### src/rtl/nes_multi_controller.sv
// Multi-pad NES/SNES serial controller reader: one shared latch/clock pair,
// per-pad data lines, optional auto-poll and per-button press/release flags.
module nes_multi_controller #(
  parameter int unsigned NUM_PADS         = 2,
  parameter int unsigned BITS_PER_PAD     = 8,
  parameter int unsigned CYCLES_PER_BIT   = 10,
  parameter int unsigned AUTO_POLL_CYCLES = 0
) (
  input  logic                                 clk,
  input  logic                                 i_rst_n,
  input  logic                                 i_read_buttons,
  output logic                                 o_busy,
  output logic                                 o_valid,
  output logic [NUM_PADS*BITS_PER_PAD-1:0]     o_buttons,
  output logic [NUM_PADS*BITS_PER_PAD-1:0]     o_pressed,
  output logic [NUM_PADS*BITS_PER_PAD-1:0]     o_released,
  input  logic [NUM_PADS-1:0]                  i_controller_data,
  output logic                                 o_controller_latch,
  output logic                                 o_controller_clock
);

  localparam int unsigned N     = NUM_PADS;
  localparam int unsigned B     = BITS_PER_PAD;
  localparam int unsigned C     = CYCLES_PER_BIT;
  localparam int unsigned H     = C / 2;
  localparam int unsigned W     = N * B;
  localparam int unsigned W_PH  = $clog2(C);
  localparam int unsigned W_BIT = $clog2(B);

  localparam logic [W_PH-1:0]  PH_LAST   = W_PH'(C - 1);
  localparam logic [W_PH-1:0]  PH_SAMPLE = W_PH'(H - 1);
  localparam logic [W_PH-1:0]  PH_HALF   = W_PH'(H);
  localparam logic [W_BIT-1:0] BIT_LAST  = W_BIT'(B - 1);

  typedef enum logic [1:0] {
    S_IDLE,
    S_LATCH,
    S_SHIFT,
    S_DONE
  } state_t;

  state_t           state_q,    state_d;
  logic [W_PH-1:0]  phase_q,    phase_d;
  logic [W_BIT-1:0] bit_q,      bit_d;
  logic [W-1:0]     sample_q,   sample_d;
  logic [W-1:0]     prev_q,     prev_d;
  logic [W-1:0]     buttons_q,  buttons_d;
  logic [W-1:0]     pressed_q,  pressed_d;
  logic [W-1:0]     released_q, released_d;
  logic             latch_q,    latch_d;
  logic             sclk_q,     sclk_d;
  logic             busy_q,     busy_d;
  logic             valid_q,    valid_d;

  logic poll_tick;
  logic read_req;

  // Free-running auto-poll tick generator; absent entirely when disabled.
  generate
    if (AUTO_POLL_CYCLES > 0) begin : g_poll
      localparam int unsigned W_AP = (AUTO_POLL_CYCLES > 1) ? $clog2(AUTO_POLL_CYCLES) : 1;
      localparam logic [W_AP-1:0] AP_LAST = W_AP'(AUTO_POLL_CYCLES - 1);

      logic [W_AP-1:0] poll_cnt_q, poll_cnt_d;

      always_comb begin
        poll_cnt_d = poll_cnt_q + W_AP'(1);
        if (poll_cnt_q == AP_LAST) begin
          poll_cnt_d = '0;
        end
      end

      always_ff @(posedge clk or negedge i_rst_n) begin
        if (!i_rst_n) begin
          poll_cnt_q <= '0;
        end else begin
          poll_cnt_q <= poll_cnt_d;
        end
      end

      assign poll_tick = (poll_cnt_q == AP_LAST);
    end else begin : g_no_poll
      assign poll_tick = 1'b0;
    end
  endgenerate

  assign read_req = i_read_buttons | poll_tick;

  // Next-state, shift capture and registered-output decode.
  always_comb begin
    state_d    = state_q;
    phase_d    = phase_q;
    bit_d      = bit_q;
    sample_d   = sample_q;
    prev_d     = prev_q;
    buttons_d  = buttons_q;
    pressed_d  = pressed_q;
    released_d = released_q;

    case (state_q)
      S_IDLE: begin
        if (read_req) begin
          state_d = S_LATCH;
          phase_d = '0;
        end
      end
      S_LATCH: begin
        if (phase_q == PH_LAST) begin
          state_d = S_SHIFT;
          phase_d = '0;
          bit_d   = '0;
        end else begin
          phase_d = phase_q + W_PH'(1);
        end
      end
      S_SHIFT: begin
        // Data lines are active low; each pad's bits enter at the MSB so slot 0 ends in bit 0.
        if (phase_q == PH_SAMPLE) begin
          for (int unsigned p = 0; p < N; p++) begin
            sample_d[p*B +: B] = {~i_controller_data[p], sample_q[p*B+1 +: B-1]};
          end
        end
        if (phase_q == PH_LAST) begin
          phase_d = '0;
          if (bit_q == BIT_LAST) begin
            state_d = S_DONE;
          end else begin
            bit_d = bit_q + W_BIT'(1);
          end
        end else begin
          phase_d = phase_q + W_PH'(1);
        end
      end
      S_DONE: begin
        state_d = S_IDLE;
      end
      default: begin
        state_d = S_IDLE;
      end
    endcase

    if (state_d == S_DONE) begin
      buttons_d  = sample_q;
      pressed_d  = sample_q & ~prev_q;
      released_d = prev_q & ~sample_q;
      prev_d     = sample_q;
    end

    latch_d = (state_d == S_LATCH);
    sclk_d  = (state_d == S_SHIFT) && (phase_d >= PH_HALF) && (bit_d != BIT_LAST);
    busy_d  = (state_d != S_IDLE);
    valid_d = (state_d == S_DONE);
  end

  always_ff @(posedge clk or negedge i_rst_n) begin
    if (!i_rst_n) begin
      state_q    <= S_IDLE;
      phase_q    <= '0;
      bit_q      <= '0;
      sample_q   <= '0;
      prev_q     <= '0;
      buttons_q  <= '0;
      pressed_q  <= '0;
      released_q <= '0;
      latch_q    <= 1'b0;
      sclk_q     <= 1'b0;
      busy_q     <= 1'b0;
      valid_q    <= 1'b0;
    end else begin
      state_q    <= state_d;
      phase_q    <= phase_d;
      bit_q      <= bit_d;
      sample_q   <= sample_d;
      prev_q     <= prev_d;
      buttons_q  <= buttons_d;
      pressed_q  <= pressed_d;
      released_q <= released_d;
      latch_q    <= latch_d;
      sclk_q     <= sclk_d;
      busy_q     <= busy_d;
      valid_q    <= valid_d;
    end
  end

  assign o_busy             = busy_q;
  assign o_valid            = valid_q;
  assign o_buttons          = buttons_q;
  assign o_pressed          = pressed_q;
  assign o_released         = released_q;
  assign o_controller_latch = latch_q;
  assign o_controller_clock = sclk_q;

endmodule
### config.mk
export PLATFORM = asap7
export DESIGN_NAME = nes_multi_controller
export DESIGN_NICKNAME = d
export VERILOG_FILES = /design/src/rtl/nes_multi_controller.sv
export SDC_FILE = /design/constraint.sdc
export NUM_CORES = 1
export LEC_CHECK = 0
export BUFFER_PORTS_ARGS = -buffer_cell BUFx2_ASAP7_75t_R
export CAP_MARGIN = 20
export CORE_ASPECT_RATIO = 0.5
export CORE_UTILIZATION = 55
export CORNER = BC
export DETAILED_ROUTE_END_ITERATION = 12
export PLACE_DENSITY = 0.84
export REMOVE_ABC_BUFFERS = 1
export SLEW_MARGIN = 40
export SYNTH_ARGS = -nofsm -noshare
export SYNTH_HDL_FRONTEND = slang
export SYNTH_SLANG_ARGS = --single-unit
### constraint.sdc
# times in ps, capacitances in fF
create_clock -name clk -period 340 [get_ports clk]
set_input_delay 0 -clock clk [delete_from_list [all_inputs] [get_ports clk]]
set_output_delay 0 -clock clk [all_outputs]
set_load 1 [all_outputs]
==> flow_metrics.py, run 1 <==
metrics = {
    "critical_path": {
        "crit_path_end_kind": "register",
        "crit_path_max_fanout": 50,
        "critical_path_class": "register to register",
        "critPathLaunchType": "register",
        "arrival_ps": 305,
        "required_ps": 373,
    },
    "layout": {
        "final_area_um2": 62.0,
        "n_antenna_cell": 0,
        "final_core_util_pct": 66.9,
        "fin_cells": 551,
        "drive_gt1_share_pct": 36.7,
        "area_growth_pct": 18.8,
        "fin_nets": 502,
        "n_fill_cell": 507,
    },
    "floorplanning": {
        "coreArea_um2": 92.6,
        "fp.dieH_um": 8.89,
        "dieArea_um2": 140,
        "dieWidth_um": 15.8,
        "ios": 57,
        "rows": 25,
        "floorplan.initialDensity_pct": 56.3,
    },
    "placement": {
        "place_ws_ps": 94.0,
        "placed_cell_area_um2": 59.5,
        "post-dp-hpwl_um": 610,
        "placed_cells": 522,
        "place_congestion": 0.538,
        "port_buffers": 56,
    },
    "synthesis": {
        "syn_inst": 356,
        "synth-seq-cells": 77,
        "yosysWarnings": 1,
        "synth.area.top_cells": "DFFASRHQNx1 (56%), OA21x2 (14%), AO21x1 (8.6%)",
        "yosysSeqAreaShare_pct": 56.0,
        "synth.avg_cell_area_um2": 0.146,
        "synth.distinct_cells": 28,
        "yosysTopAreaCell": "DFFASRHQNx1",
        "synthesis.area_um2": 52.2,
        "synth_commonest_cells": "DFFASRHQNx1 (77), INVx1 (77), OA21x2 (70)",
        "synthArstFlopShare_pct": 100,
        "synth.top_cell.area_share_pct": 56.0,
        "synth_ff_type": "DFFASRHQNx1",
    },
    "drt": {
        "wire_per_inst_um": 1.64,
        "first_pass_iters": 3,
        "vias": 3520,
        "drt_wl_total_um": 903,
        "ant_nets": 0,
        "vias_per_cell": 6.39,
        "first_iter_violations": 124,
        "drc": 0,
    },
    "power": {
        "seqPwrFrac_pct": 42.7,
        "total_power_mw": 0.697,
        "power.share.clock_pct": 28.4,
        "ir_drop_mv": 3.27,
        "combPwrFrac_pct": 28.9,
        "p_sw_share_pct": 38.9,
        "power_switching_mw": 0.271,
        "p_int_mw": 0.426,
        "p_leak_nw": 33.0,
        "p_per_area_nw_per_um2": 11200,
    },
    "clock_network": {
        "postCtsHoldBufs": 14,
        "clock-sinks": 77,
        "clock_path_buffers": 2,
        "clkLatencyLatePin_ps": 47,
        "post-cts-setup-buffers": 0,
        "cts_max_level": 3,
        "post_cts_resized": 0,
        "cts_buffers": 9,
        "root_buffer": "BUFx4",
        "cts_tree": "built",
        "clkTransAtPathRegs_ps": 19,
    },
    "timing": {
        "slew_headroom_pct": 55.6,
        "fin_skew_ps": 3.09,
        "slew_viol_final": 0,
        "rsz0062_at_grt": "false",
        "setup_viol_count_final": 0,
        "fin_crit_ps": 272,
        "holdWs_ps": 6.16,
        "worstMarginPinSlew_ps": 142,
        "setup_tns_ps": 0,
        "fmax_mhz": 3670,
        "final-hold-violation-count": 0,
        "fin_ws_ps": 67.9,
        "period_share_pct": 80.0,
    },
    "global_routing": {
        "grt_pass1_vias": 3317,
        "grt_overflow_total": 0,
        "grt_pass1_wl_mm": 1.50,
        "grt_usage_pct": 8.35,
        "grt_max_degree": 51,
    },
    "run_status": {
        "status": "finished clean",
    },
    "hold_path": {
        "hold_class": "primary input to async pin",
    },
    "flow_run": {
        "drv_cap": 0,
    },
}
-- layout make-up --
| cell class | count | area, µm² | area share (%) |
|---|---|---|---|
| Sequential cell | 77 | 29.2 | 47.1 |
| Tap cell | 50 | 1.46 | 2.35 |
| Inverter | 78 | 3.44 | 5.55 |
| Clock buffer | 9 | 0.919 | 1.48 |
| Multi-Input combinational cell | 181 | 17.7 | 28.6 |
| Timing Repair Buffer | 73 | 5.38 | 8.68 |
| Clock inverter | 6 | 0.481 | 0.776 |
| Tie cell | 77 | 3.37 | 5.44 |
-- power by group through the flow --
stage | clock, mW | sequential [mW] | combinational (mW)
2_1_floorplan | 0 | 0.299 | 0.168
3_3_place_gp | 0 | 0.303 | 0.195
3_5_place_dp | 0 | 0.304 | 0.197
4_1_cts | 0.199 | 0.297 | 0.201
5_1_grt | 0.209 | 0.300 | 0.211
6_report | 0.198 | 0.297 | 0.201
-- placed cells by master, fill, tap and decap left out, types with 2 or more instances in the layout --
master	instances
AND5x1	2
BUFx3	4
OR4x1	4
OR2x2	19
AO21x1	51
INVx3	5
BUFx4	9
TIEHIx1	77
AND4x1	4
AO32x1	2
AND2x2	2
DFFASRHQNx1	77
NOR2x1	4
BUFx2	69
NAND2x1	5
OR3x1	4
OAI21x1	3
INVx1	77
OA21x2	70
AND3x1	2
AOI21x1	2
-- worst max-delay path, stage by stage (launching register included) --
cell and delay (ps):
DFFASRHQNx1 68, INVx3 13, OR4x1 36, OR4x1 32, INVx1 8, BUFx3 30
OA21x2 32
-- metal layers --
layer,track usage [%],up-vias,routed length [µm]
M1,-,1349,-
M2,17.8,1927,315
M3,17.1,193,468
M4,3.17,51,82
M5,2.78,0,37
M6,0,0,0
M7,0,-,0
-- final timing paths --
| check | endpoint | slack [ps] | from | cells after the start |
|---|---|---|---|---|
| worst min-delay path | o_released[13] | 6 | i_rst_n | 5 |
| max in group asynchronous | o_released[12] | 250 | i_rst_n | 6 |
| worst max register to register | o_released[7] | 68 | phase_q[2] | 6 |
| worst min register to register | sample_q[7] | 42 | sample_q[7] | 1 |
| min in group clk | o_controller_latch | 6 | i_read_buttons | 5 |
| worst max-delay path | o_released[7] | 68 | phase_q[2] | 6 |
-- flip-flops by register name, summed over array words and instances, names as in the netlist --
| signal | count |
|---|---|
| bit_q | 3 |
| o_valid | 1 |
| sample_q | 16 |
| o_released | 16 |
| o_pressed | 16 |
| o_buttons | 16 |
| phase_q | 4 |
| o_controller_clock | 1 |
| state_q | 2 |
| o_busy | 1 |
| o_controller_latch | 1 |
-- logic make-up after synthesis --
kind of cell           share of synthesized area (%)
XOR/XNOR                                       0.615
AO/OA/AOI/OAI                                   24.8
flip-flops                                      56.0
other                                         0.0839
buffers and inverters                           9.95
AND/OR/NAND/NOR                                 8.58
Note: power is estimated with default switching activity, not from simulation.
==> run 2, diff against run 1 <==
--- a/config.mk
+++ b/config.mk
@@ -8,7 +8,7 @@
 export BUFFER_PORTS_ARGS = -buffer_cell BUFx2_ASAP7_75t_R
 export CAP_MARGIN = 20
 export CORE_ASPECT_RATIO = 0.5
-export CORE_UTILIZATION = 55
+export CORE_UTILIZATION = 52
 export CORNER = BC
 export DETAILED_ROUTE_END_ITERATION = 12
 export PLACE_DENSITY = 0.84
==> constraint.sdc (replaced) <==
# times in ps, capacitances in fF
create_clock -name clk -period 230 [get_ports clk]
set_input_delay 0 -clock clk [delete_from_list [all_inputs] [get_ports clk]]
set_output_delay 0 -clock clk [all_outputs]
set_load 1 [all_outputs]
==> flow_metrics.py, run 2 (synthesis gave the netlist of run 1 again) <==
metrics = {
    "drt": {
        "first_pass_iters": 3,
        "wire_per_inst_um": 1.62,
        "first_iter_violations": 148,
        "vias_per_cell": 6.55,
        "drt_wl_total_um": 905,
        "drc": 0,
        "ant_nets": 0,
        "vias": 3653,
    },
    "floorplanning": {
        "rows": 25,
        "dieWidth_um": 16.2,
        "coreArea_um2": 95.1,
        "floorplan.initialDensity_pct": 54.8,
        "dieArea_um2": 147,
        "fp.dieH_um": 9.08,
        "ios": 57,
    },
    "clock_network": {
        "clkTransAtPathRegs_ps": 17,
        "cts_tree": "built",
        "root_buffer": "BUFx4",
        "clock_path_buffers": 2,
        "cts_buffers": 9,
        "cts_max_level": 3,
        "post-cts-setup-buffers": 0,
        "clock-sinks": 77,
        "post_cts_resized": 0,
        "clkLatencyLatePin_ps": 48,
    },
    "timing": {
        "holdWs_ps": 5.95,
        "rsz0062_at_grt": "false",
        "fin_crit_ps": 215,
        "fmax_mhz": 4650,
        "setup_tns_ps": 0,
        "worstMarginPinSlew_ps": 106,
        "fin_skew_ps": 2.93,
        "final-hold-violation-count": 0,
        "setup_viol_count_final": 0,
        "period_share_pct": 93.5,
        "slew_viol_final": 0,
        "slew_headroom_pct": 66.9,
    },
    "layout": {
        "mostFrequentLayoutCells": "INVx1 (77), DFFASRHQNx1 (77), TIEHIx1 (77)",
        "final_area_um2": 63.0,
        "n_antenna_cell": 0,
        "area_growth_pct": 20.8,
        "fin_nets": 508,
        "final_core_util_pct": 66.2,
        "drive_gt1_share_pct": 37.6,
    },
    "power": {
        "p_per_area_nw_per_um2": 17600,
        "power_switching_mw": 0.405,
        "p_sw_share_pct": 36.6,
        "p_int_mw": 0.702,
        "ir_drop_mv": 5.88,
        "power.share.clock_pct": 31.7,
        "combPwrFrac_pct": 30.6,
        "seqPwrFrac_pct": 37.7,
        "p_leak_nw": 34.2,
        "total_power_mw": 1.11,
    },
    "placement": {
        "placed_cell_area_um2": 60.3,
        "place_congestion": 0.543,
        "post-dp-hpwl_um": 643,
        "port_buffers": 56,
    },
    "run_status": {
        "status": "finished clean",
    },
    "critical_path": {
        "crit_path_end_kind": "register",
        "r2r-start": "phase_q[3]",
        "critical_path_class": "register to register",
        "crit_path_max_fanout": 48,
        "startpoint": "phase_q[3]",
        "critPathLaunchType": "register",
        "required_ps": 274,
        "arrival_ps": 259,
    },
    "global_routing": {
        "grt_use_m2_pct": 17.2,
        "grt_pass1_wl_mm": 1.50,
        "grt_overflow_total": 0,
        "grt_max_degree": 54,
        "grt_usage_pct": 8.06,
        "grt_pass1_vias": 3371,
        "grtUsagem3_pct": 16.4,
        "busiest_layer": "M2",
        "use_m4_pct": 2.64,
    },
    "flow_run": {
        "drv_cap": 0,
    },
    "hold_path": {
        "hold_class": "primary input to register",
        "hold_start": "i_controller_data[0]",
    },
}
[run 2: cell types whose count changed in the layout (fill, tap and decap cells not counted), sizes merged]
cell / change
INV: -2
BUF: +9
[run 2: power by group through the flow]
stage / sequential, mW / clock, mW / combinational [mW]
after floorplan: 0.442 / 0 / 0.249
after detailed placement: 0.427 / 0 / 0.333
final: 0.417 / 0.351 / 0.338
after CTS: 0.418 / 0.353 / 0.337
after global routing: 0.420 / 0.370 / 0.356
after global placement: 0.426 / 0 / 0.329
[run 2: path summary, 6_finish.rpt]
kind	end	slack (ps)	cells past startpoint
max	o_buttons[4]	15	5
min	sample_q[7]	6	6
max reg2reg	o_buttons[4]	15	5
min reg2reg	sample_q[7]	42	1
max in group asynchronous	o_valid	184	6
min in group asynchronous	o_pressed[15]	8	6
[run 2: metrics by stage]
stage	cells	setup slack, ps
2_1_floorplan	413	-171
3_3_place_gp	529	25.1
3_5_place_dp	529	24.3
4_1_cts	557	20.3
5_1_grt	558	14.5
6_report	558	15.0
[run 2: worst max-delay path, stage by stage (launching register included)]
cell	delay, ps
DFFASRHQNx1	54
OR4x1	41
OR4x1	34
BUFx6f	23
OR2x2	28
OA21x2	13
[run 2: area by class of cell]
class | instances | area (µm²)
tie | 77 | 3.37
clock buffer | 12 | 1.46
inverter | 78 | 3.44
clock inverter | 4 | 0.350
tap | 50 | 1.46
multi-input combinational | 181 | 17.7
sequential | 77 | 29.2
fill | 512 | 32.1
timing repair buffer | 79 | 6.02
[run 2: layer usage]
| metal | up-vias | wire length (µm) |
|---|---|---|
| M1 | 1362 | - |
| M2 | 1983 | 305 |
| M3 | 254 | 456 |
| M4 | 54 | 100 |
| M5 | 0 | 43 |
| M6 | 0 | 0 |
| M7 | - | 0 |
[run 2: repair_timing]
action                     CTS  global route
hold buffers                12             1
hold endpoints to repair    31             1
setup endpoints to repair    0             0
==> run 3, diff against run 2 <==
--- a/config.mk
+++ b/config.mk
@@ -5,9 +5,10 @@
 export SDC_FILE = /design/constraint.sdc
 export NUM_CORES = 1
 export LEC_CHECK = 0
-export BUFFER_PORTS_ARGS = -buffer_cell BUFx2_ASAP7_75t_R
+export BUFFER_PORTS_ARGS = -buffer_cell BUFx4_ASAP7_75t_R
 export CAP_MARGIN = 20
 export CORE_ASPECT_RATIO = 0.5
+export CORE_MARGIN = 1.5
 export CORE_UTILIZATION = 52
 export CORNER = BC
 export DETAILED_ROUTE_END_ITERATION = 12
==> flow_metrics.py, run 3 (synthesis gave the netlist of run 1 again) <==
metrics = {
    "critical_path": {
        "cp_slowest_cell": "DFFASRHQNx1",
        "critical_path_class": "register to register",
        "crit_chain": "INVx1 > OR4x1 > OR4x1 > INVx1 > BUFx6f > OA21x2",
        "crit_path_end_kind": "register",
        "arrival_ps": 249,
        "critPathLaunchType": "register",
        "required_ps": 264,
        "r2r_setup_slack_ps": 16,
        "reg2regPathDepth": 6,
        "crit_path_max_fanout": 50,
        "cp_top_family": "simple AND/OR/NAND/NOR gates",
        "worst_path_largest_cell_delay_ps": 44,
        "crit_buf_inv": 3,
        "path_depth": 6,
    },
    "placement": {
        "placed_cells": 527,
        "place_congestion": 0.536,
        "post-dp-hpwl_um": 665,
        "port_buffers": 56,
        "place_ws_ps": 22.7,
    },
    "power": {
        "p_leak_nw": 35.9,
        "p_per_area_nw_per_um2": 16500,
        "ir_drop_mv": 4.62,
    },
    "drt": {
        "vias": 3597,
        "drc": 0,
        "drt_wl_total_um": 929,
        "ant_nets": 0,
        "wire_per_inst_um": 1.67,
        "vias_per_cell": 6.48,
        "first_pass_iters": 3,
        "first_iter_violations": 79,
    },
    "timing": {
        "setup_viol_count_final": 0,
        "fin_skew_ps": 2.74,
        "rsz0062_at_grt": "false",
        "fmax_mhz": 4660,
        "final-hold-violation-count": 0,
        "fin_ws_ps": 15.6,
        "slew_headroom_pct": 60.7,
        "fin_crit_ps": 214,
        "slew_viol_final": 0,
        "period_share_pct": 93.2,
        "worstMarginPinSlew_ps": 126,
    },
    "hold_path": {
        "hold_class": "primary input to async pin",
    },
    "floorplanning": {
        "floorplan.initialDensity_pct": 54.6,
        "rows": 25,
        "ios": 57,
        "coreArea_um2": 95.5,
        "dieArea_um2": 173,
        "fp.dieH_um": 10.1,
        "dieWidth_um": 17.2,
    },
    "layout": {
        "fin_nets": 505,
        "area_growth_pct": 23.0,
        "drive_gt1_share_pct": 37.2,
        "mostFrequentLayoutCells": "INVx1 (77), DFFASRHQNx1 (77), TIEHIx1 (77)",
        "fin_cells": 555,
        "n_antenna_cell": 0,
    },
    "clock_network": {
        "post-cts-setup-buffers": 0,
        "cts_buffers": 9,
        "clkLatencyLatePin_ps": 47,
        "clkTransAtPathRegs_ps": 18,
        "cts_tree": "built",
        "root_buffer": "BUFx4",
        "cts_max_level": 3,
        "clock-sinks": 77,
        "clock_path_buffers": 2,
    },
    "global_routing": {
        "grt_overflow_total": 0,
        "grt_max_degree": 78,
        "grt_usage_pct": 6.85,
        "grt_pass1_wl_mm": 1.55,
        "grt_pass1_vias": 3272,
    },
    "flow_run": {
        "drv_cap": 0,
    },
    "run_status": {
        "status": "finished clean",
    },
}
-- run 3: worst paths after layout --
check,from,end
max,phase_q[1],o_buttons[2]
min,i_rst_n,phase_q[0]
max reg2reg,phase_q[1],o_buttons[2]
min reg2reg,sample_q[15],sample_q[15]
max in group asynchronous,i_rst_n,o_released[0]
min in group clk,i_controller_data[1],sample_q[15]
-- run 3: power by group --
group          switching [mW]  leakage [nW]  internal [mW]
clock network           0.183          1.05          0.113
logic                   0.187          27.0          0.156
registers              0.0362          7.87          0.383
-- run 3: area by class of cell --
type / count / area, µm²
Inverter: 78 / 3.44
Clock inverter: 6 / 0.467
Sequential cell: 77 / 29.2
Tap cell: 50 / 1.46
Fill cell: 480 / 31.3
Clock buffer: 10 / 0.991
Multi-Input combinational cell: 181 / 17.7
Tie cell: 77 / 3.37
Timing Repair Buffer: 76 / 7.51
-- run 3: repair_timing --
action                     4_1_cts  5_1_grt
hold buffers                    11        1
hold endpoints to repair        82        1
setup endpoints to repair        0        0
-- run 3: worst min-delay path, delay by kind of cell --
family                 cells  cell delay (ps)
buffers and inverters      5               74
-- run 3: per-stage QoR --
| step | hold WS (ps) | power, mW | utilization (%) | setup TNS (ps) | instance area (µm²) |
|---|---|---|---|---|---|
| after floorplan | -16.9 | 0.691 | - | -8400 | 53.7 |
| after global placement | 27.9 | 0.760 | 64.6 | 0 | 61.7 |
| after detailed placement | 28.3 | 0.764 | 64.6 | 0 | 61.7 |
| after CTS | 0.158 | 1.06 | 67.1 | 0 | 64.1 |
| after global routing | 6.45 | 1.09 | 67.2 | 0 | 64.2 |
| final | 3.15 | 1.06 | 67.2 | 0 | 64.2 |
-- run 3: per-layer routing --
layer / vias up / routed length (µm) / global-route usage (%)
M4: 54 / 76 / 2.22
M1: 1356 / - / -
M5: 0 / 31 / 2.02
M7: - / 0 / 0
M3: 214 / 500 / 14.9
M6: 0 / 0 / 0
M2: 1973 / 321 / 14.0
